File: config.mk
export PLATFORM = asap7
export DESIGN_NAME = pll_phase_step_ctrl
export DESIGN_NICKNAME = d
export VERILOG_FILES = /design/src/rtl/pll_phase_step_ctrl.sv
export SDC_FILE = /design/constraint.sdc
export NUM_CORES = 1
export LEC_CHECK = 0
export BUFFER_PORTS_ARGS = -buffer_cell BUFx2_ASAP7_75t_R
export CORE_ASPECT_RATIO = 0.5
export CORE_UTILIZATION = 50
export CORNER = TC
export CTS_CLUSTER_DIAMETER = 30
export DETAILED_ROUTE_END_ITERATION = 6
export PLACE_DENSITY = 0.71
export SLEW_MARGIN = 20
export SYNTH_ARGS = -nofsm -noshare
export SYNTH_HDL_FRONTEND = slang
export SYNTH_SLANG_ARGS = --single-unit
export TNS_END_PERCENT = 50
File: constraint.sdc
# times in ps, capacitances in fF
create_clock -name clock -period 463 [get_ports clock]
set_clock_uncertainty 20 [all_clocks]
set_input_delay 92.6 -clock clock [delete_from_list [all_inputs] [get_ports clock]]
set_output_delay 92.6 -clock clock [all_outputs]
set_load 5 [all_outputs]
File: src/rtl/pll_phase_step_ctrl.sv
// Dynamic phase-step sequencer for the ECP5 EHXPLLL (PHASESEL/DIR/STEP/LOADREG).
// Define PLL_PHASE_TRACK_EN to add per-output phase position tracking (phase_pos, pos_clr).
module pll_phase_step_ctrl #(
  parameter int STEP_HOLD     = 4,
  parameter int SETUP_CYCLES  = 2,
  parameter int SETTLE_CYCLES = 16,
  parameter int LOCK_TIMEOUT  = 4096,
  parameter int CNT_W         = 8
) (
  input  logic             clock,
  input  logic             resetn,
  input  logic             req_valid,
  output logic             req_ready,
  input  logic [1:0]       req_sel,
  input  logic             req_dir,
  input  logic [CNT_W-1:0] req_count,
  input  logic             err_clr,
  input  logic             pll_locked,
  output logic [1:0]       phasesel,
  output logic             phasedir,
  output logic             phasestep,
  output logic             phaseloadreg,
  output logic             busy,
  output logic             done,
  output logic             error
`ifdef PLL_PHASE_TRACK_EN
  ,
  input  logic             pos_clr,
  output logic [3:0][7:0]  phase_pos
`endif
);

  // state     | meaning
  // IDLE      | waiting for a request
  // SETUP     | sel/dir stable before first PHASESTEP fall
  // STEP_LO   | PHASESTEP low
  // STEP_HI   | PHASESTEP high, step completes at end
  // SETTLE    | wait after last pulse
  // WAIT_LOCK | wait for lock, bounded by LOCK_TIMEOUT
  // DONE      | one-cycle completion
  typedef enum logic [2:0] {
    IDLE, SETUP, STEP_LO, STEP_HI, SETTLE, WAIT_LOCK, DONE
  } stateT;

  localparam int MAX_A   = (STEP_HOLD > SETUP_CYCLES) ? STEP_HOLD : SETUP_CYCLES;
  localparam int MAX_B   = (SETTLE_CYCLES > LOCK_TIMEOUT) ? SETTLE_CYCLES : LOCK_TIMEOUT;
  localparam int MAX_DUR = (MAX_A > MAX_B) ? MAX_A : MAX_B;
  localparam int TMR_W   = (MAX_DUR > 1) ? $clog2(MAX_DUR) : 1;

  stateT            state, stateNext;
  logic [TMR_W-1:0] timer, tmrLoad;
  logic [CNT_W-1:0] remain, remainNext;
  logic             lockMeta, lockS;
  logic             accept, tmrZero, setErr;

  always_ff @(posedge clock or negedge resetn) begin
    if (!resetn) begin
      lockMeta <= 1'b0;
      lockS    <= 1'b0;
    end else begin
      lockMeta <= pll_locked;
      lockS    <= lockMeta;
    end
  end

  assign req_ready    = (state == IDLE) && lockS && !error;
  assign accept       = req_valid && req_ready;
  assign tmrZero      = (timer == '0);
  assign phaseloadreg = 1'b1;

  always_comb begin
    stateNext  = state;
    remainNext = remain;
    setErr     = 1'b0;
    case (state)
      IDLE: begin
        if (accept) begin
          remainNext = req_count;
          stateNext  = (req_count == '0) ? DONE : SETUP;
        end
      end
      SETUP:   if (tmrZero) stateNext = STEP_LO;
      STEP_LO: if (tmrZero) stateNext = STEP_HI;
      STEP_HI: begin
        if (tmrZero) begin
          if (remain != '0) remainNext = remain - CNT_W'(1);
          stateNext = ((remainNext != '0) && lockS) ? STEP_LO : SETTLE;
        end
      end
      SETTLE:  if (tmrZero) stateNext = WAIT_LOCK;
      WAIT_LOCK: begin
        if (lockS) begin
          stateNext = DONE;
        end else if (tmrZero) begin
          setErr    = 1'b1;
          stateNext = IDLE;
        end
      end
      DONE:    stateNext = IDLE;
      default: stateNext = IDLE;
    endcase
  end

  // Timer is reloaded on every state entry with that state's dwell minus one.
  always_comb begin
    tmrLoad = '0;
    case (stateNext)
      SETUP:     tmrLoad = TMR_W'(SETUP_CYCLES - 1);
      STEP_LO:   tmrLoad = TMR_W'(STEP_HOLD - 1);
      STEP_HI:   tmrLoad = TMR_W'(STEP_HOLD - 1);
      SETTLE:    tmrLoad = TMR_W'(SETTLE_CYCLES - 1);
      WAIT_LOCK: tmrLoad = TMR_W'(LOCK_TIMEOUT - 1);
      default:   tmrLoad = '0;
    endcase
  end

  always_ff @(posedge clock or negedge resetn) begin
    if (!resetn) begin
      state     <= IDLE;
      timer     <= '0;
      remain    <= '0;
      phasesel  <= 2'd0;
      phasedir  <= 1'b1;
      phasestep <= 1'b1;
      busy      <= 1'b0;
      done      <= 1'b0;
      error     <= 1'b0;
    end else begin
      state  <= stateNext;
      remain <= remainNext;
      if (stateNext != state) timer <= tmrLoad;
      else if (!tmrZero)      timer <= timer - TMR_W'(1);
      if (accept) begin
        phasesel <= req_sel;
        phasedir <= req_dir;
      end
      // Outputs registered from the next state so they are glitch-free at the PLL pins.
      phasestep <= (stateNext != STEP_LO);
      busy      <= (stateNext != IDLE);
      done      <= (stateNext == DONE);
      if (setErr)                       error <= 1'b1;
      else if (state == IDLE && err_clr) error <= 1'b0;
    end
  end

`ifdef PLL_PHASE_TRACK_EN
  always_ff @(posedge clock or negedge resetn) begin
    if (!resetn) begin
      phase_pos <= '0;
    end else if (state == IDLE && pos_clr) begin
      phase_pos <= '0;
    end else if (state == STEP_HI && tmrZero) begin
      phase_pos[phasesel] <= phase_pos[phasesel] + (phasedir ? 8'd1 : 8'hFF);
    end
  end
`endif

endmodule

# Word-level counts from Yosys, hierarchy flattened
# Cells that the tools add are included.
[totals]
regBits = 32
inputBits = 16
out_inout_bits = 9
word_cells = 69
[op_classes]
n_addsub = 2
n_eq_ne = 16
n_mux = 24
reduce_logical = 16
[op_table]
columns = ["op", "n"]
rows = [
  ["12-bit one-hot mux with 4 select lines", 1],
  ["8-bit 2-to-1 mux", 5],
  ["3-bit 2-to-1 mux", 9],
  ["12-bit 2-to-1 mux", 2],
  ["3-bit one-hot mux with 6 select lines", 1],
  ["8-bit one-hot mux with 2 select lines", 1],
  ["8-bit nonzero test", 2],
  ["3-bit equality test, second input constant", 5],
  ["3-bit by 2-bit equality test with 1-bit output, second input constant", 4],
  ["12-bit logical NOT", 1],
  ["12-bit by 1-bit subtractor with 12-bit output, second input constant", 1],
  ["8-bit logical NOT", 1],
  ["8-bit by 1-bit subtractor with 8-bit output, second input constant", 1],
  ["3-bit by 1-bit equality test with 1-bit output, second input constant", 2],
  ["1-bit logical AND", 5],
  ["1-bit 2-to-1 mux", 5],
  ["2-bit inequality test, second input constant", 2],
  ["2-bit nonzero test", 2],
  ["3-bit logical NOT", 1],
  ["3-bit by 2-bit inequality test with 1-bit output, second input constant", 1],
  ["3-bit inequality test", 1],
  ["3-bit AND reduction", 1],
  ["3-bit nonzero test", 1],
  ["2-bit by 1-bit inequality test with 1-bit output, second input constant", 1],
  ["other kinds (2)", 2],
]

# Depth between registers and ports, before layout
# Gate-level depths: netlist (run 1).
[logic_depth]
ltp_word = 13
mapped_depth = 10
ltp_nobuf = 8

# Least setup slack after synthesis (run 1)
# OpenSTA, ideal clock, no wires.
[synth_timing]
path_kind = "reg-to-reg"
from = "register timer[1]"
to = "register timer[11]"
setup_time_ps = 18.7
arrival_time_ps = 346.4
required_ps = 424.3
slack_ps = 77.9
path_stages_with_launch = 11
path_buffers = 3
synth_period_minus_slack_ps = 385.1
cell_sequence = "DFFASRHQNx1 -> AND4x1 -> BUFx6f -> AND3x4 -> AOI221x1 -> OA211x2 -> BUFx6f -> OR3x2 -> NAND2x2 -> BUFx6f -> AO21x2"
[synth_between]
elab_chain_cells = 8
word_cells_on_any_way = 20
classes_between = "1 x add/sub; 7 x eq/ne; 10 x mux; 2 x reduce/logical"
[synth_lines]
columns = ["item", "line_no", "rtl"]
rows = [
  ["start, declared", "51", "logic [TMR_W-1:0] timer, tmrLoad;"],
  ["start signal, assigned", "131", "if (stateNext != state) timer <= tmrLoad;"],
  ["start signal, assigned", "132", "else if (!tmrZero) timer <= timer - TMR_W'(1);"],
  ["12-bit logical NOT", "68", "assign tmrZero = (timer == '0);"],
  ["3-bit 2-to-1 mux", "94", "end else if (tmrZero) begin"],
  ["3-bit 2-to-1 mux", "92", "if (lockS) begin"],
  ["3-bit one-hot mux with 6 select lines", "75", "case (state)"],
  ["3-bit by 2-bit equality test with 1-bit output", "107", "case (stateNext)"],
  ["2-bit OR reduction (no source line)", "n/a", ""],
  ["12-bit one-hot mux with 4 select lines", "107", ""],
  ["12-bit 2-to-1 mux", "131", ""],
]
# Parallel ways exist; a longest one is shown, timed or not. The select of a mux whose other input is x is not followed.
# A chain may end at the register's enable or synchronous reset.

# Worst setup path after layout (run 1)
[layout_timing]
from = "register state[1]"
to = "register timer[8]"
[layout_between]
elab_chain_cells = 10
word_cells_on_any_way = 27
classes_between = "12 x eq/ne; 10 x mux; 5 x reduce/logical"
[layout_lines]
columns = ["item", "line_no", "rtl"]
rows = [
  ["start, declared", "50", "stateT state, stateNext;"],
  ["start signal, assigned", "129", "state <= stateNext;"],
  ["3-bit logical NOT", "66, 75", ""],
  ["1-bit logical AND (2 in a row)", "66", "assign req_ready = (state == IDLE) && lockS && !error;"],
  ["1-bit logical AND", "67", "assign accept = req_valid && req_ready;"],
  ["3-bit 2-to-1 mux", "77", "if (accept) begin"],
  ["3-bit one-hot mux with 6 select lines", "75", ""],
  ["3-bit by 2-bit equality test with 1-bit output", "107", ""],
  ["2-bit OR reduction (no source line)", "n/a", ""],
  ["12-bit one-hot mux with 4 select lines", "107", ""],
  ["12-bit 2-to-1 mux", "131", ""],
]
# Parallel ways exist; a longest one is shown, timed or not.

==> results.py, run 1 <==
metrics = {
    "global_routing": {
        "pin_count_of_the_biggest_net_entering_global_routing": 33,
        "globalRouteTotalUtil_pct": 6.63,
        "global_route.overflow_total": 0,
        "grt_pass1_vias": 1864,
        "grt_first_pass_wirelength_um": 798,
    },
    "timing": {
        "worstMarginPinSlew_ps": 144,
        "max_freq_mhz": 2440,
        "final-setup-viol-count": 0,
        "whs_ps": 17.4,
        "finalMaxSlewViolations": 0,
        "accumulated_negative_setup_slack_ps": 0,
        "hold_viol": 0,
        "final_min_period_over_clock_period_pct": 88.4,
        "setup_repair_after_global_routing_missed_its_margin": "no",
        "finalWorstPathRequiredPeriod_ps": 409,
        "slew_headroom_pct": 55.0,
    },
    "detailed_routing": {
        "drt_iter0_drc": 32,
        "routed_wire_length_per_instance_um": 1.62,
        "wirelength_m2_um": 189,
        "avgViaCountPerCell": 6.78,
        "wl_m4_um": 38,
        "wl_final_um": 477,
        "route.detailed.drc": 0,
        "drtAntennaViolNets": 0,
        "detailedRoute.firstPassIterationCount": 4,
        "m3_wire_length_um": 234,
        "routed-via-count": 1993,
    },
    "clocking": {
        "clock_tree_from_tritoncts": "done",
        "clock_path_buffers": 2,
        "cts_setup_buffers": 0,
        "root_buffer_selected_by_cts": "BUFx4",
        "count_of_h_tree_levels_built_during_cts": 2,
        "tritoncts_num_sinks": 32,
        "cts_made_buffers": 5,
        "cts_hold_buf": 0,
        "cts-resized-gates": 0,
        "clkSlewWorstSetupHoldPaths_ps": 21,
        "clock_latency_ps": 55,
    },
    "logic_synthesis": {
        "ys_types": 35,
        "synth-seq-area-share_pct": 42.3,
        "avgSynthCellArea_sq_um": 0.143,
        "post_synthesis_sequential_element_count": 32,
        "top_post_synthesis_cells_by_count": "DFFASRHQNx1, AND3x1, INVx1, AND2x2, AO21x1",
        "synth.most_common_cell": "DFFASRHQNx1",
        "asyncSetResetFlopFracSynth_pct": 100,
        "ys_dominant_reg_cell": "DFFASRHQNx1",
        "syn-instance-count": 200,
        "synth_top_cells_by_area": "DFFASRHQNx1, AND3x1, AND2x2, AO21x1, XNOR2x2",
        "synth_largest_area_cell": "DFFASRHQNx1",
        "mappedNetlistArea_sq_um": 28.7,
        "synth_warnings": 1,
        "post_synth_top_area_share_pct": 42.3,
    },
    "floorplan": {
        "pin_count": 25,
        "floorplan.core_area_sq_um": 54.6,
        "start_util_pct": 52.6,
        "die-width_um": 12.7,
        "die_h_um": 7.36,
        "fp-row-count": 19,
        "fp.dieArea_sq_um": 93.5,
    },
    "power": {
        "power.density_nw_per_um2": 14300,
        "power.leakage_uw": 0.0236,
        "vdd_drop_max_v": 0.00500,
    },
    "place": {
        "global_placer_s_final_weighted_congestion": 0.530,
        "numPortBuffers": 23,
        "dp_hpwl_um": 362,
    },
    "worst_setup_path": {
        "critical-path-top-delay-family": "simple AND/OR/NAND/NOR gates",
        "worst-setup-path-type": "flip-flop to flip-flop",
        "critical-path-slowest-cell": "DFFASRHQNx1",
        "cp_max_fo": 12,
        "crit_path_end_kind": "flip-flop",
        "timing.critical_path.from_type": "flip-flop",
        "cpPeakStageDelay_ps": 86,
        "worstPathArrival_ps": 426,
        "worst_path_cell_chain": "AND3x1 -> AND4x1 -> AOI221x1 -> OA211x2 -> OR3x2 -> NAND2x2 -> AO21x2",
        "critical_path_required_ps": 480,
        "critPathBufInv": 0,
    },
    "finish": {
        "nNetsFinal": 271,
        "post_route_cells_drive_above_1_share_pct": 35.9,
        "finalCoreUtilization_pct": 60.9,
        "area_overhead_of_the_layout_relative_to_synthesis_pct": 15.8,
        "antennaDiodeCount": 0,
    },
    "run_status": {
        "outcome": "completed",
    },
    "job": {
        "cap_viol_max_count": 0,
    },
    "hold_path": {
        "timing.hold.worst.class": "input port to flip-flop",
    },
}
-- layout make-up --
| cell class | instances | area [sq um] |
|---|---|---|
| Fill cell | 300 | 21.4 |
| Multi-Input combinational cell | 140 | 14.8 |
| Sequential cell | 32 | 12.1 |
| Timing Repair Buffer | 26 | 1.94 |
| Tie cell | 33 | 1.44 |
| Tap cell | 38 | 1.11 |
| Clock buffer | 8 | 1.09 |
| Inverter | 17 | 0.744 |
-- kinds of logic (layout without fill, tap and decap cells) --
family	count (synthesis)	after routing	share of synthesized area, %
AOI/OAI and AO/OA	59	59	22.5
xor gates and xnor gates	9	9	5.03
buffers and inverters	27	51	6.15
DFF	32	32	42.3
other	1	33	0.152
and+or+nand+nor	72	72	23.9
-- per-layer routing --
| metal | vias to the layer above | GRT usage, % | share of wire [%] |
|---|---|---|---|
| M4 | 23 | 2.58 | 8.0 |
| M1 | 779 | - | - |
| M5 | 2 | 1.83 | 3.1 |
| M2 | 1100 | 14.4 | 40 |
| M6 | 0 | 0 | 0 |
| M7 | - | 0 | 0 |
| M3 | 89 | 13.6 | 49 |
-- state kept, by name, indices dropped and copies added (netlist names) --
register	count
error	1
lockMeta	1
phasestep	1
lockS	1
phasesel	2
state	3
timer	12
done	1
phasedir	1
remain	8
busy	1
-- metrics by stage --
stage | power (uW) | setup WS (ps) | std cells | instance area [sq um]
3_3_place_gp | 402 | 66.5 | 286 | 32.1
6_report | 475 | 53.7 | 294 | 33.2
3_5_place_dp | 404 | 60.2 | 286 | 32.1
4_1_cts | 476 | 54.8 | 294 | 33.2
2_1_floorplan | 393 | 77.9 | 232 | 30.1
5_1_grt | 493 | 39.9 | 294 | 33.2
-- worst register-to-register path, stage delays in order (launching register included) --
cell and delay [ps]:
DFFASRHQNx1 86, AND3x1 41, AND4x1 53, AOI221x1 32, OA211x2 57, OR3x2 45
NAND2x2 30, AO21x2 28
-- where the power goes --
group	total [uW]	internal [uW]	switching, uW
sequential	142	110	32.5
combinational	260	133	128
clock	72.2	44.6	27.6
total	475	287	188
-- placed cells by master, fill, tap and decap left out --
cell type / n
TIEHIx1: 33
DFFASRHQNx1: 32
BUFx2: 23
INVx1: 17
AND3x1: 17
AND2x2: 16
AO21x1: 16
NOR2x1: 9
OA21x2: 9
AO21x2: 9
XNOR2x2: 8
NAND2x1: 6
AOI21x1: 6
OR3x1: 5
AO32x1: 5
BUFx4: 5
AND4x1: 4
OA211x2: 4
AND4x2: 3
OR4x1: 3
OAI21x1: 3
BUFx3: 3
OR2x2: 2
NAND3x1: 2
AO22x1: 2
BUFx10: 2
OR2x4: 1
XOR2x2: 1
AND3x4: 1
AOI221x1: 1
AOI22x1: 1
AO221x1: 1
AO222x2: 1
OR3x2: 1
NAND2x2: 1
AND3x2: 1
AOI211x1: 1
BUFx8: 1
-- worst paths after layout --
path                            cells past startpoint        end       start  slack (ps)
worst max-delay path                                7   timer[8]    state[1]          54
worst min-delay path                                1   lockMeta  pll_locked          17
worst max register to register                      7   timer[8]    state[1]          54
worst min register to register                      1      lockS    lockMeta          27
max in group asynchronous                           1   phasedir      resetn         317
min in group asynchronous                           1  remain[4]      resetn          40
No activity file was read; power rests on OpenSTA's default activity.
==> run 2: changes to the inputs <==
--- a/config.mk
+++ b/config.mk
@@ -7,6 +7,7 @@
 export LEC_CHECK = 0
 export BUFFER_PORTS_ARGS = -buffer_cell BUFx2_ASAP7_75t_R
 export CORE_ASPECT_RATIO = 0.5
+export CORE_MARGIN = 1.2
 export CORE_UTILIZATION = 50
 export CORNER = TC
 export CTS_CLUSTER_DIAMETER = 30
==> results.py, run 2 (synthesized netlist as in run 1, its figures left out) <==
metrics = {
    "power": {
        "vdd_drop_max_v": 0.00485,
        "power.leakage_uw": 0.0231,
        "power.density_nw_per_um2": 14000,
    },
    "floorplan": {
        "start_util_pct": 52.6,
        "floorplan.core_area_sq_um": 54.6,
        "fp.dieArea_sq_um": 102,
        "die_h_um": 7.76,
        "die-width_um": 13.1,
        "fp-row-count": 19,
        "pin_count": 25,
    },
    "finish": {
        "largest_register_ffs": 12,
        "antennaDiodeCount": 0,
        "register_area_sq_um": 12.1,
        "multi_input_area_sq_um": 14.8,
        "layout_common_cells": "TIEHIx1, DFFASRHQNx1, BUFx2",
        "nNetsFinal": 271,
        "post_route_cells_drive_above_1_share_pct": 35.9,
        "biggestRegsByFlops": "timer x12, remain x8, state x3",
        "area_overhead_of_the_layout_relative_to_synthesis_pct": 14.8,
        "finalCoreUtilization_pct": 60.4,
        "filler_cells": 302,
        "final_common_cell": "TIEHIx1",
        "registers.top_by_ff_count": "timer",
    },
    "detailed_routing": {
        "top_layer_used": "M5",
        "m3_wire_length_um": 239,
        "wl_final_um": 496,
        "wirelength_m2_um": 194,
        "routed_wire_length_per_instance_um": 1.69,
        "wl_m4_um": 45,
        "detailedRoute.firstPassIterationCount": 4,
        "route.detailed.drc": 0,
        "drtAntennaViolNets": 0,
        "avgViaCountPerCell": 6.99,
        "drt_iter0_drc": 30,
        "routed-via-count": 2056,
    },
    "clocking": {
        "cts_made_buffers": 5,
        "clock_latency_ps": 53,
        "root_buffer_selected_by_cts": "BUFx4",
        "clock_tree_from_tritoncts": "done",
        "tritoncts_num_sinks": 32,
        "count_of_h_tree_levels_built_during_cts": 2,
        "cts_hold_buf": 0,
        "clock_path_buffers": 2,
        "cts-resized-gates": 0,
        "cts_setup_buffers": 0,
        "clkSlewWorstSetupHoldPaths_ps": 20,
    },
    "global_routing": {
        "globalRouteTotalUtil_pct": 6.03,
        "grt_first_pass_wirelength_um": 824,
        "global_route.overflow_total": 0,
        "grt_pass1_vias": 1866,
        "pin_count_of_the_biggest_net_entering_global_routing": 33,
    },
    "worst_setup_path": {
        "r2r.worst_path.cells": 7,
        "capturing_instance_or_port_of_the_critical_path": "timer[8]",
        "worstPathArrival_ps": 426,
        "worstReg2RegEnd": "timer[8]",
        "cp_max_fo": 12,
        "critical_path.reg2reg.startpoint": "timer[1]",
        "critPathLaunch": "timer[1]",
        "ff2ff_setup_slack_ps": 53,
        "critical_path_required_ps": 480,
        "crit_path_end_kind": "flip-flop",
        "worst-setup-path-type": "flip-flop to flip-flop",
        "timing.critical_path.from_type": "flip-flop",
    },
    "place": {
        "worst_slack_placed_ps": 58.5,
        "global_placer_s_final_weighted_congestion": 0.541,
        "numPortBuffers": 23,
        "dp_hpwl_um": 374,
    },
    "timing": {
        "final_min_period_over_clock_period_pct": 88.5,
        "slew_headroom_pct": 53.6,
        "final-setup-viol-count": 0,
        "setup_repair_after_global_routing_missed_its_margin": "no",
        "whs_ps": 18.7,
        "finalWorstPathRequiredPeriod_ps": 410,
        "worstMarginPinSlew_ps": 148,
        "max_freq_mhz": 2440,
        "finalMaxSlewViolations": 0,
        "worst_path_setup_slack_after_routing_ps": 53.4,
        "accumulated_negative_setup_slack_ps": 0,
        "hold_viol": 0,
    },
    "run_status": {
        "outcome": "completed",
    },
    "hold_path": {
        "timing.hold.worst.class": "input port to flip-flop",
    },
    "job": {
        "cap_viol_max_count": 0,
    },
}
## run 2: cell types whose count changed in the layout (fill, tap and decap cells not counted)
cell    previous run  this run
BUFx10             2         0
BUFx2             23        25
## run 2: how the worst min path moves through the flow
stage	endpoint	cells after the start	slack, ps	startpoint
after global placement	lockS	1	27	lockMeta
after global routing	lockMeta	1	16	pll_locked
after detailed placement	lockS	1	27	lockMeta
final	lockMeta	1	19	pll_locked
after floorplan	lockS	1	27	lockMeta
after CTS	lockMeta	1	18	pll_locked
## run 2: final cells by class
type / instances / share of cell area (%)
multi-input cells: 140 / 44.8
clock buffers: 8 / 2.52
flip-flops and latches: 32 / 36.8
tie cells: 33 / 4.38
inverters: 17 / 2.26
repair buffers: 26 / 5.88
well taps: 38 / 3.36
## run 2: where the power goes
group	internal [uW]	switching (uW)	leakage [uW]
Sequential	110	32.5	0.00527
Combinational	133	128	0.0169
Clock	30.9	26.3	0.000972
## run 2: stage by stage
step,area (sq um),power (uW),std cells
global route,33.0,480,294
CTS,33.0,462,294
finish,33.0,461,294
floorplan,30.1,393,232
global placement,32.1,403,286
detailed placement,32.1,405,286
## run 2: routing by layer
metal / global-route usage (%) / vias to the layer above
M7: 0 / -
M6: 0 / 0
M5: 1.61 / 0
M4: 2.46 / 23
M3: 12.1 / 107
M2: 13.3 / 1147
M1: - / 779
## run 2: worst max-delay path, stage by stage, from the launching register on
cell	delay [ps]
DFFASRHQNx1	73
AND4x1	66
AND3x4	46
AOI221x1	26
OA211x2	56
OR3x2	45
NAND2x2	29
AO21x2	28
==> run 3: changes to the inputs <==
==> constraint.sdc (replaced) <==
# times in ps, capacitances in fF
create_clock -name clock -period 463 [get_ports clock]
set_clock_uncertainty 20 [all_clocks]
set_input_delay 0 -clock clock [delete_from_list [all_inputs] [get_ports clock]]
set_output_delay 0 -clock clock [all_outputs]
set_load 5 [all_outputs]
==> results.py, run 3 (synthesized netlist as in run 1, its figures left out) <==
metrics = {
    "worst_setup_path": {
        "worst_path_cell_chain": "AND4x1 -> AND3x4 -> AOI221x1 -> OA211x2 -> OR3x2 -> NAND2x2 -> AO21x2",
        "worstPathArrival_ps": 427,
        "timing.critical_path.from_type": "flip-flop",
        "critical-path-slowest-cell": "DFFASRHQNx1",
        "worst-setup-path-type": "flip-flop to flip-flop",
        "cp_max_fo": 12,
        "crit_path_end_kind": "flip-flop",
        "cpPeakStageDelay_ps": 73,
        "critical_path_required_ps": 481,
    },
    "detailed_routing": {
        "drtAntennaViolNets": 0,
        "avgViaCountPerCell": 6.45,
        "detailedRoute.firstPassIterationCount": 2,
        "drt_iter0_drc": 33,
        "routed_wire_length_per_instance_um": 1.67,
        "route.detailed.drc": 0,
        "wl_final_um": 575,
        "routed-via-count": 2225,
    },
    "place": {
        "global_placer_s_final_weighted_congestion": 0.538,
        "dp_hpwl_um": 379,
        "placed_cell_count": 286,
        "numPortBuffers": 23,
    },
    "clocking": {
        "clkSlewWorstSetupHoldPaths_ps": 21,
        "clock_path_buffers": 2,
        "root_buffer_selected_by_cts": "BUFx4",
        "count_of_h_tree_levels_built_during_cts": 2,
        "clock_latency_ps": 55,
        "clock_tree_from_tritoncts": "done",
        "cts_made_buffers": 5,
        "cts_setup_buffers": 0,
        "tritoncts_num_sinks": 32,
    },
    "timing": {
        "hold_viol": 0,
        "setup_repair_after_global_routing_missed_its_margin": "no",
        "finalWorstPathRequiredPeriod_ps": 410,
        "accumulated_negative_setup_slack_ps": 0,
        "max_freq_mhz": 2440,
        "final-setup-viol-count": 0,
        "final_min_period_over_clock_period_pct": 88.5,
        "worstMarginPinSlew_ps": 150,
        "finalMaxSlewViolations": 0,
        "slew_headroom_pct": 53.2,
    },
    "finish": {
        "biggestRegsByFlops": "timer x12, remain x8, state x3",
        "layout_common_cells": "BUFx2, TIEHIx1, DFFASRHQNx1",
        "layoutNonFillerInstCount": 345,
        "post_route_cells_drive_above_1_share_pct": 46.6,
        "area_overhead_of_the_layout_relative_to_synthesis_pct": 27.8,
        "antennaDiodeCount": 0,
        "nNetsFinal": 322,
        "final_common_cell": "BUFx2",
        "registers.top_by_ff_count": "timer",
        "largest_register_ffs": 12,
    },
    "global_routing": {
        "global_route.overflow_total": 0,
        "grt_first_pass_wirelength_um": 970,
        "pin_count_of_the_biggest_net_entering_global_routing": 33,
        "globalRouteTotalUtil_pct": 7.28,
        "grt_pass1_vias": 2106,
    },
    "power": {
        "fin_total_pwr_uw": 481,
        "power.density_nw_per_um2": 13100,
        "power.leakage_uw": 0.0268,
        "vdd_drop_max_v": 0.00515,
    },
    "hold_path": {
        "timing.hold.worst.class": "input port to flip-flop",
    },
    "floorplan": {
        "fp.dieArea_sq_um": 102,
        "start_util_pct": 52.6,
        "die-width_um": 13.1,
        "die_h_um": 7.76,
        "fp-row-count": 19,
        "pin_count": 25,
        "floorplan.core_area_sq_um": 54.6,
    },
    "run_status": {
        "outcome": "completed",
    },
    "job": {
        "cap_viol_max_count": 0,
    },
}
==> run 3: cell count changes in the layout (fill, tap and decap cells not counted) <==
cell | before | now
BUFx2 | 25 | 76
==> run 3: worst max-delay path: cells and delay by family (launching register included) <==
kind / cells / cell delay [ps]
and+or+nand+nor: 4 / 186
DFF: 1 / 73
AOI/OAI and AO/OA: 3 / 110
==> run 3: worst paths after layout <==
kind,start,end,slack (ps),cells after the start
setup reg to reg,timer[1],timer[5],53,7
setup / recovery,timer[1],timer[5],53,7
hold / removal,req_count[3],remain[3],3,6
min in group asynchronous,resetn,timer[6],9,5
hold reg to reg,lockMeta,lockS,28,1
max in group asynchronous,resetn,phasestep,337,5
==> run 3: where the power goes <==
group          total (uW)  internal [uW]  leakage [uW]  switching [uW]
combinational         280            145        0.0205             135
clock                58.5           30.9      0.000972            27.6
sequential            143            110       0.00527            32.6
total                 481            286        0.0268             195
==> run 3: per-layer routing <==
metal	vias to the layer above	wire, um	global-route usage [%]
M7	-	0	0
M1	881	-	-
M4	25	51	2.12
M6	0	0	0
M5	0	14	1.44
M2	1187	218	16.3
M3	132	291	15.5
==> run 3: through the flow <==
stage               cell area, sq um  worst slack (ps)  hold slack [ps]  utilization (%)
detailed placement              32.1              58.8            -14.5             58.9
finish                          36.7              53.4             2.60             67.2
floorplan                       30.1              77.9            -46.7                -
global placement                32.1              65.4            -14.6             58.9
global route                    36.7              39.8             3.58             67.2
CTS                             36.7              55.8            0.754             67.2
==> run 3: layout make-up <==
| type | instances | area, sq um |
|---|---|---|
| fill | 304 | 17.9 |
| sequential | 32 | 12.1 |
| tap | 38 | 1.11 |
| clock buffer | 8 | 0.831 |
| inverter | 17 | 0.744 |
| multi-input combinational | 140 | 14.8 |
| tie | 33 | 1.44 |
| timing repair buffer | 77 | 5.66 |
==> run 3: what timing repair did <==
item                      4_1_cts  5_1_grt
hold buffers                   51        0
gates resized for setup         0        0
hold endpoints to repair       46        0
